## src/rtl/dma_streamer.sv

```systemverilog
// dma_streamer: splits one DMA descriptor into AXI burst requests.
// Each burst is bus-aligned, limited to MAX_BEATS (or one beat) and never
// crosses a 4KB boundary.
// Ports:
//   clk, rst             clock, asynchronous active-high reset
//   dma_go_i             start pulse; descriptor sampled in the same cycle
//   dma_abort_i          abort the running descriptor
//   src_addr_i           descriptor source address (used when STREAM_RD=1)
//   dst_addr_i           descriptor destination address (used when STREAM_RD=0)
//   num_bytes_i          transfer length in bytes
//   req_*                burst request (valid/ready handshake to the AXI side)
//   busy_o, done_o       running flag, one-cycle completion pulse
//   err_*                alignment error pulse, offending address and code
module dma_streamer #(
  parameter int unsigned DATA_W       = 32,
  parameter bit          STREAM_RD    = 1'b1,
  parameter int unsigned MAX_BEATS    = 256,
  parameter bit          MAX_BURST_EN = 1'b1
) (
  input  logic                clk,
  input  logic                rst,
  input  logic                dma_go_i,
  input  logic                dma_abort_i,
  input  logic [31:0]         src_addr_i,
  input  logic [31:0]         dst_addr_i,
  input  logic [31:0]         num_bytes_i,
  output logic                req_valid_o,
  input  logic                req_ready_i,
  output logic [31:0]         req_addr_o,
  output logic [7:0]          req_alen_o,
  output logic [2:0]          req_size_o,
  output logic [DATA_W/8-1:0] req_strb_o,
  output logic                busy_o,
  output logic                done_o,
  output logic                err_valid_o,
  output logic [31:0]         err_addr_o,
  output logic [1:0]          err_src_o
);

  localparam int unsigned BPB     = DATA_W / 8;
  localparam int unsigned LOG_BPB = $clog2(BPB);
  localparam int unsigned LIM     = MAX_BURST_EN ? MAX_BEATS : 1;
  localparam logic [31:0] OFS_MASK = 32'(BPB - 1);
  localparam logic [1:0]  DMA_UNALIGNED_ERR = 2'd2;

  typedef enum logic [1:0] {IDLE, RUN, DONE} state_t;

  state_t      state;
  logic [31:0] cur_addr;
  logic [31:0] bytes_left;

  // Beats in the next burst: min(beats left, beats to 4KB edge, limit).
  function automatic logic [8:0] burst_of(input logic [11:0] addr_lo,
                                          input logic [31:0] bytes);
    logic [31:0] beats_left;
    logic [12:0] beats_4k;
    logic [31:0] m;
    beats_left = bytes >> LOG_BPB;
    beats_4k   = (13'd4096 - {1'b0, addr_lo}) >> LOG_BPB;
    m = beats_left;
    if (32'(beats_4k) < m) m = 32'(beats_4k);
    if (32'(LIM) < m)      m = 32'(LIM);
    return 9'(m);
  endfunction

  logic [31:0] sel_addr;
  logic [31:0] step;
  logic [31:0] nxt_addr;
  logic [31:0] nxt_bytes;
  logic [8:0]  go_burst;
  logic [8:0]  nxt_burst;
  logic        hs;
  logic        go_bad;

  assign sel_addr  = STREAM_RD ? src_addr_i : dst_addr_i;
  assign hs        = req_valid_o && req_ready_i;
  // req_alen_o always holds the current burst length minus one
  assign step      = 32'({1'b0, req_alen_o} + 9'd1) << LOG_BPB;
  assign nxt_addr  = cur_addr + step;
  assign nxt_bytes = bytes_left - step;
  assign go_burst  = burst_of(sel_addr[11:0], num_bytes_i);
  assign nxt_burst = burst_of(nxt_addr[11:0], nxt_bytes);
  assign go_bad    = ((sel_addr & OFS_MASK) != 32'd0) ||
                     ((num_bytes_i & OFS_MASK) != 32'd0);
  assign req_addr_o = cur_addr;

  // Descriptor FSM with registered request/status outputs.
  always_ff @(posedge clk or posedge rst) begin
    if (rst) begin
      state       <= IDLE;
      cur_addr    <= 32'd0;
      bytes_left  <= 32'd0;
      req_valid_o <= 1'b0;
      req_alen_o  <= 8'd0;
      req_size_o  <= 3'd0;
      req_strb_o  <= '0;
      busy_o      <= 1'b0;
      done_o      <= 1'b0;
      err_valid_o <= 1'b0;
      err_addr_o  <= 32'd0;
      err_src_o   <= 2'd0;
    end else begin
      done_o      <= 1'b0;
      err_valid_o <= 1'b0;
      case (state)
        IDLE: begin
          if (dma_go_i) begin
            if (go_bad) begin
              err_valid_o <= 1'b1;
              err_addr_o  <= sel_addr;
              err_src_o   <= DMA_UNALIGNED_ERR;
            end else begin
              err_addr_o <= 32'd0;
              err_src_o  <= 2'd0;
              if (num_bytes_i == 32'd0) begin
                state  <= DONE;
                done_o <= 1'b1;
              end else begin
                state       <= RUN;
                cur_addr    <= sel_addr;
                bytes_left  <= num_bytes_i;
                req_valid_o <= 1'b1;
                busy_o      <= 1'b1;
                req_alen_o  <= 8'(go_burst - 9'd1);
                req_size_o  <= 3'(LOG_BPB);
                req_strb_o  <= '1;
              end
            end
          end
        end
        RUN: begin
          // An accepted burst always counts, even when aborted this cycle
          if (hs) begin
            cur_addr   <= nxt_addr;
            bytes_left <= nxt_bytes;
            req_alen_o <= (nxt_bytes == 32'd0) ? 8'd0 : 8'(nxt_burst - 9'd1);
          end
          if (dma_abort_i) begin
            state       <= IDLE;
            req_valid_o <= 1'b0;
            busy_o      <= 1'b0;
          end else if (hs && (nxt_bytes == 32'd0)) begin
            state       <= DONE;
            req_valid_o <= 1'b0;
            busy_o      <= 1'b0;
            done_o      <= 1'b1;
          end
        end
        DONE:    state <= IDLE;
        default: state <= IDLE;
      endcase
    end
  end

endmodule

```

## config.mk

```make
export PLATFORM = ihp-sg13g2
export DESIGN_NAME = dma_streamer
export DESIGN_NICKNAME = d
export VERILOG_FILES = /design/src/rtl/dma_streamer.sv
export SDC_FILE = /design/constraint.sdc
export NUM_CORES = 1
export LEC_CHECK = 0
export BUFFER_PORTS_ARGS = -buffer_cell sg13g2_buf_2
export CAP_MARGIN = 10
export CORE_MARGIN = 20
export CORE_UTILIZATION = 40
export CTS_CLUSTER_DIAMETER = 50
export DETAILED_ROUTE_END_ITERATION = 8
export PLACE_DENSITY = 0.64
export SETUP_SLACK_MARGIN = 0.5
export SYNTH_ARGS = -nofsm -noshare
export SYNTH_HDL_FRONTEND = slang
export SYNTH_SLANG_ARGS = --single-unit
```

## constraint.sdc

```tcl
create_clock -name clk -period 4.3 [get_ports clk]
set_input_delay 0.86 -clock clk [delete_from_list [all_inputs] [get_ports clk]]
set_output_delay 0.86 -clock clk [all_outputs]
set_load 0.1 [all_outputs]
```

== After elaboration in Yosys (flattened, before gate mapping) ==
Cells that the tools add are included.

* Equality and inequality tests: 6
* Reduce and logical (&&, ||, !) cells: 14
* Mux-type cells: 43
* $add $sub $neg: 7
* Order comparisons: 4
* Bitwise gates (word level): 2

{| class="wikitable"
|+ Operators with widths
! cell !! count
|-
| 32-bit 2-to-1 mux || 9
|-
| 32-bit case mux with 2 select lines || 2
|-
| 32-bit logical NOT || 2
|-
| 32-bit nonzero test || 2
|-
| 11-bit by 30-bit less-than comparator with 1-bit output || 2
|-
| 9-bit by 30-bit less-than comparator with 1-bit output (first input constant) || 2
|-
| 30-bit 2-to-1 mux || 2
|-
| 8-bit 2-to-1 mux || 7
|-
| 32-bit by 11-bit adder with 32-bit output || 1
|-
| 32-bit by 11-bit subtractor with 32-bit output || 1
|-
| 13-bit by 12-bit subtractor with 13-bit output (first input constant) || 2
|-
| 8-bit case mux with 2 select lines || 1
|-
| 8-bit by 1-bit subtractor with 8-bit output (second input constant) || 2
|-
| 1-bit 2-to-1 mux || 13
|-
| 2-bit 2-to-1 mux || 6
|-
| 5-bit AND reduction || 2
|-
| 8-bit by 1-bit adder with 9-bit output (second input constant) || 1
|-
| 2-bit != test (second input constant) || 4
|-
| 1-bit case mux with 2 select lines || 2
|-
| 2-bit case mux with 2 select lines || 1
|-
| 4-bit AND reduction || 1
|-
| 3-bit != test (second input constant) || 1
|-
| 3-bit AND reduction || 1
|-
| 2-bit by 1-bit == test with 1-bit output (second input constant) || 1
|-
| 6 further kinds || 8
|}

* Bits of input ports: 101
* Output and inout bits: 85
* Bits in registers: 113
* Word-level logic and storage cells: 87

== Logic depth before layout (Yosys ltp) ==
* Depth in word-level cells: 11
* Depth in mapped cells: 22

== Least setup slack after synthesis ==
Ideal clock, no wire load.

* Kind: input -> register
* From: input src_addr_i[3]
* To: register req_alen_o[0]
* Required time: 4.166 ns
* Path slack: 1.050 ns
* Setup time: 0.134 ns
* Data arrival time: 3.116 ns
* Stages on the path: 20
* Path buffers: 5
* Cells stage by stage: buf_4 > or4_1 > buf_2 > or4_1 > buf_2 > nor3_1 > xnor2_1 > and2_1 > nor4_1 > a221oi_1 > o21ai_1 > buf_4 > mux2_1 > a21oi_1 > or2_1 > buf_4 > nor2_1 > nor2_1 > nor3_2 > nor4_2

* Cells in the longest elaborated chain, start to end: 10

{| class="wikitable"
|+ RTL lines
! element !! RTL line !! text
|-
| from (decl) || 24 || <nowiki>input logic [31:0] src_addr_i,</nowiki>
|-
| 13-bit by 12-bit subtractor with 13-bit output (*) || 59 || <nowiki>beats_4k = (13'd4096 - {1'b0, addr_lo}) >> LOG_BPB;</nowiki>
|-
| 11-bit by 30-bit less-than comparator with 1-bit output || 61 || <nowiki>if (32'(beats_4k) < m) m = 32'(beats_4k);</nowiki>
|-
| 30-bit 2-to-1 mux (*) || 61 ||
|-
| 9-bit by 30-bit less-than comparator with 1-bit output || 62 || <nowiki>if (32'(LIM) < m) m = 32'(LIM);</nowiki>
|-
| 8-bit 2-to-1 mux (*) || 62 ||
|-
| 8-bit by 1-bit subtractor with 8-bit output (*) || 124 || <nowiki>req_alen_o <= 8'(go_burst - 9'd1);</nowiki>
|-
| 8-bit 2-to-1 mux (*) || 115 || <nowiki>if (num_bytes_i == 32'd0) begin</nowiki>
|-
| 8-bit 2-to-1 mux (*) || 108 || <nowiki>if (go_bad) begin</nowiki>
|-
| 8-bit 2-to-1 mux (*) || 107 || <nowiki>if (dma_go_i) begin</nowiki>
|-
| 8-bit case mux with 2 select lines (*) || 105 || <nowiki>case (state)</nowiki>
|-
| to (signal assigned) || 124 ||
|-
| to (signal assigned) || 136 || <nowiki>req_alen_o <= (nxt_bytes == 32'd0) ? 8'd0 : 8'(nxt_burst - 9'd1);</nowiki>
|-
| to (decl) || 30 || <nowiki>output logic [7:0] req_alen_o,</nowiki>
|}

Mark *: on every way between the ends. The rest lies on a longest branch, timed or not. The select of a mux whose other input is x is not followed.
A chain may end at the register's enable or synchronous reset.

== Worst setup path in the final report ==
* From: register req_alen_o[2]
* To: register cur_addr[28], in the netlist req_addr_o[28]

* Cells in the longest elaborated chain, start to end: 4

{| class="wikitable"
|+ RTL lines
! element !! RTL line !! text
|-
| 8-bit by 1-bit adder with 9-bit output || 78 || <nowiki>assign step = 32'({1'b0, req_alen_o} + 9'd1) << LOG_BPB;</nowiki>
|-
| 32-bit by 11-bit adder with 32-bit output || 79 || <nowiki>assign nxt_addr = cur_addr + step;</nowiki>
|-
| 32-bit 2-to-1 mux || 133 || <nowiki>if (hs) begin</nowiki>
|-
| 32-bit case mux with 2 select lines || 105 ||
|-
| to (signal assigned) || 120 || <nowiki>cur_addr <= sel_addr;</nowiki>
|-
| to (signal assigned) || 134 || <nowiki>cur_addr <= nxt_addr;</nowiki>
|-
| to (decl) || 49 || <nowiki>logic [31:0] cur_addr;</nowiki>
|}

No other way between the ends. The select of a mux whose other input is x is not followed.

==> flow_metrics.py <==
metrics = {
    "clocking": {
        "clockRootBuffer": "buf_8",
        "cts_tree": "done",
        "h-tree-depth": 4,
        "clk_latency_ns": 0.30,
        "cts_resized": 0,
        "clock_tree.buffer_depth": 2,
        "numCtsBuffers": 17,
        "postCtsHoldBufs": 0,
        "clk_pin_slew_ns": 0.03,
        "cts_setup_buffers": 0,
        "cts.sinks": 111,
    },
    "logic_synthesis": {
        "yosysUniqueCellTypes": 40,
        "netlist_area_um2": 16400,
        "synth_seq_cells": 111,
        "synth_warnings": 1,
        "ys.flop_type": "dfrbpq_1",
        "syn_inst": 1238,
        "avgSynthCellArea_um2": 13.2,
        "seq_area_frac_synth_pct": 33.2,
    },
    "grt": {
        "grt_pass1_vias": 8996,
        "grt_max_degree": 17,
        "antenna_found_initial": 0,
        "track_usage_pct": 8.54,
        "grt-ovfl-total": 0,
        "grt_pass1_wl_um": 59100,
    },
    "cells_and_area": {
        "fillCellCount": 2483,
        "multiInputGateArea_um2": 9120,
        "seq_area_um2": 5440,
        "layout-drive-gt1-share_pct": 14.1,
        "final_common_cell": "o21ai_1",
        "syn_to_final_growth_pct": 10.3,
        "mostFrequentLayoutCells": "o21ai_1, buf_2, dfrbpq_1, buf_1, nand2_1",
        "nets": 1499,
        "fin_cells": 1397,
        "antenna_cells": 0,
    },
    "floorplanning": {
        "start_util_pct": 41.2,
        "floorplan.die.height_um": 242,
        "coreArea_um2": 39700,
        "io_pins": 186,
        "rows": 52,
        "die_w_um": 242,
        "n_tap_cell": 0,
        "dieArea_um2": 58700,
    },
    "timing": {
        "max_freq_ghz": 0.289,
        "finalMaxSlewViolations": 0,
        "grt_setup_unrepaired": "false",
        "fin_crit_sh_pct": 80.6,
        "drv_fanout": 1,
        "finalSetupViolations": 0,
        "relSlewSlack_pct": 82.2,
        "hold_viol": 0,
        "worstMarginPinSlew_ns": 0.447,
        "skew_ns": 0.00896,
        "tns_ns": 0,
        "period_minus_slack_ns": 3.47,
        "hold_slack_ns": 0.282,
    },
    "routing": {
        "firstDrtPassIters": 4,
        "wirelength_um": 38300,
        "wire_per_inst_um": 27.4,
        "postRouteAntennaNets": 0,
        "viasPerCell": 6.42,
        "drc": 0,
        "drtIter0Drc": 489,
        "vias": 8964,
    },
    "run": {
        "drv_cap": 0,
    },
    "pwr": {
        "p_leak_nw": 1440,
        "power_density_nw_per_um2": 371,
        "ir_worst_vdd_v": 0.0145,
        "p_total_mw": 6.69,
    },
    "setup_path": {
        "startpoint_type": "register",
        "arrival_ns": 3.64,
        "worstSetupPathType": "reg -> reg",
        "endpoint_kind": "register",
        "critPathRequiredTime_ns": 4.47,
        "worstPathMaxFanout": 8,
    },
    "placed_design": {
        "dpl.hpwl_um": 31200,
        "numPortBuffers": 150,
        "place_inst": 1371,
        "place_congestion": 0.576,
    },
    "run_status": {
        "violations": "fanout limit",
        "run_status": "finished, violations left",
    },
    "worst_hold_path": {
        "min_path_type": "reg -> reg",
    },
}
==> state kept, by name, indices dropped and copies added (netlist names) <==
| signal | flops |
|---|---|
| req_alen_o | 8 |
| busy_o | 1 |
| done_o | 1 |
| err_addr_o | 32 |
| bytes_left | 32 |
| err_src_o | 1 |
| req_addr_o | 32 |
| state | 2 |
| err_valid_o | 1 |
| req_strb_o | 1 |
==> worst max-delay path, cell delays in order, from the launching register on <==
cell and delay (ns):
dfrbpq_1 0.26, buf_1 0.21, inv_1 0.15, a221oi_1 0.19, a221oi_1 0.18, or3_1 0.26, o21ai_1 0.17, o21ai_1 0.27
nor3_2 0.24, nand4_1 0.28, buf_1 0.19, nor3_1 0.24, and2_1 0.17, inv_1 0.05, nor4_1 0.23, nand2_1 0.10
o21ai_1 0.06, a22oi_1 0.09
==> synthesized netlist by cell type, types with 17 or more instances <==
library cell  count  area, um^2
nand2_1         101         733
or2_1            24         218
xor2_1           17         247
a221oi_1         17         247
o21ai_1         164        1490
inv_1            94         512
nand3_1          37         336
nor2b_1          24         218
xnor2_1          49         711
nand4_1          25         272
dfrbpq_1        111        5440
nor2_1           97         704
a21o_1           24         305
buf_1            80         581
a21oi_1          89         807
nand2b_1         28         254
a22oi_1          80         868
nor3_1           31         281
buf_4            18         261
==> metal layers <==
metal	vias to the layer above	routed length [um]	share of wire, %	GRT usage (%)
Metal1	4667	-	-	-
Metal2	4106	18800	49	19.9
Metal3	191	18500	48	14.8
Metal4	0	1000	2.6	0
Metal5	-	0	0	0
==> logic make-up after synthesis <==
group | Yosys count | synth area share [%]
AOI/OAI and AO/OA | 375 | 22.8
xor gates and xnor gates | 66 | 5.85
buffers and inverters | 216 | 11.0
DFF | 111 | 33.2
muxes | 21 | 2.38
other | 1 | 0.0443
and+or+nand+nor | 448 | 24.7
==> final cells by class <==
class | count | share of cell area [%]
clock buffers | 17 | 4.15
clock inverters | 1 | 0.0302
inverters | 95 | 2.88
multi-input cells | 910 | 50.5
flip-flops and latches | 111 | 30.1
tie cells | 3 | 0.121
repair buffers | 260 | 12.2
==> path summary, 6_finish.rpt <==
path	startpoint	endpoint	slack (ns)	cells past startpoint
hold reg to reg	bytes_left[1]	bytes_left[1]	0.28	1
max in group asynchronous	rst	bytes_left[23]	2.44	6
hold / removal	bytes_left[1]	bytes_left[1]	0.28	1
setup reg to reg	req_alen_o[2]	req_addr_o[28]	0.83	17
min in group asynchronous	rst	err_addr_o[7]	0.84	2
setup / recovery	req_alen_o[2]	req_addr_o[28]	0.83	17
==> power by group <==
group          switching [mW]  internal (mW)
logic                    2.55           1.20
registers               0.241           1.84
clock network           0.300          0.558
==> per-stage QoR <==
step | cell area, um^2 | worst slack, ns | util, %
floorplan | 16400 | 1.05 | -
global placement | 17200 | 0.673 | 43.3
detailed placement | 17200 | 0.660 | 43.3
CTS | 18000 | 0.717 | 45.2
global route | 18000 | 0.529 | 45.4
finish | 18000 | 0.835 | 45.4
Note: power is estimated with default switching activity, not from simulation.
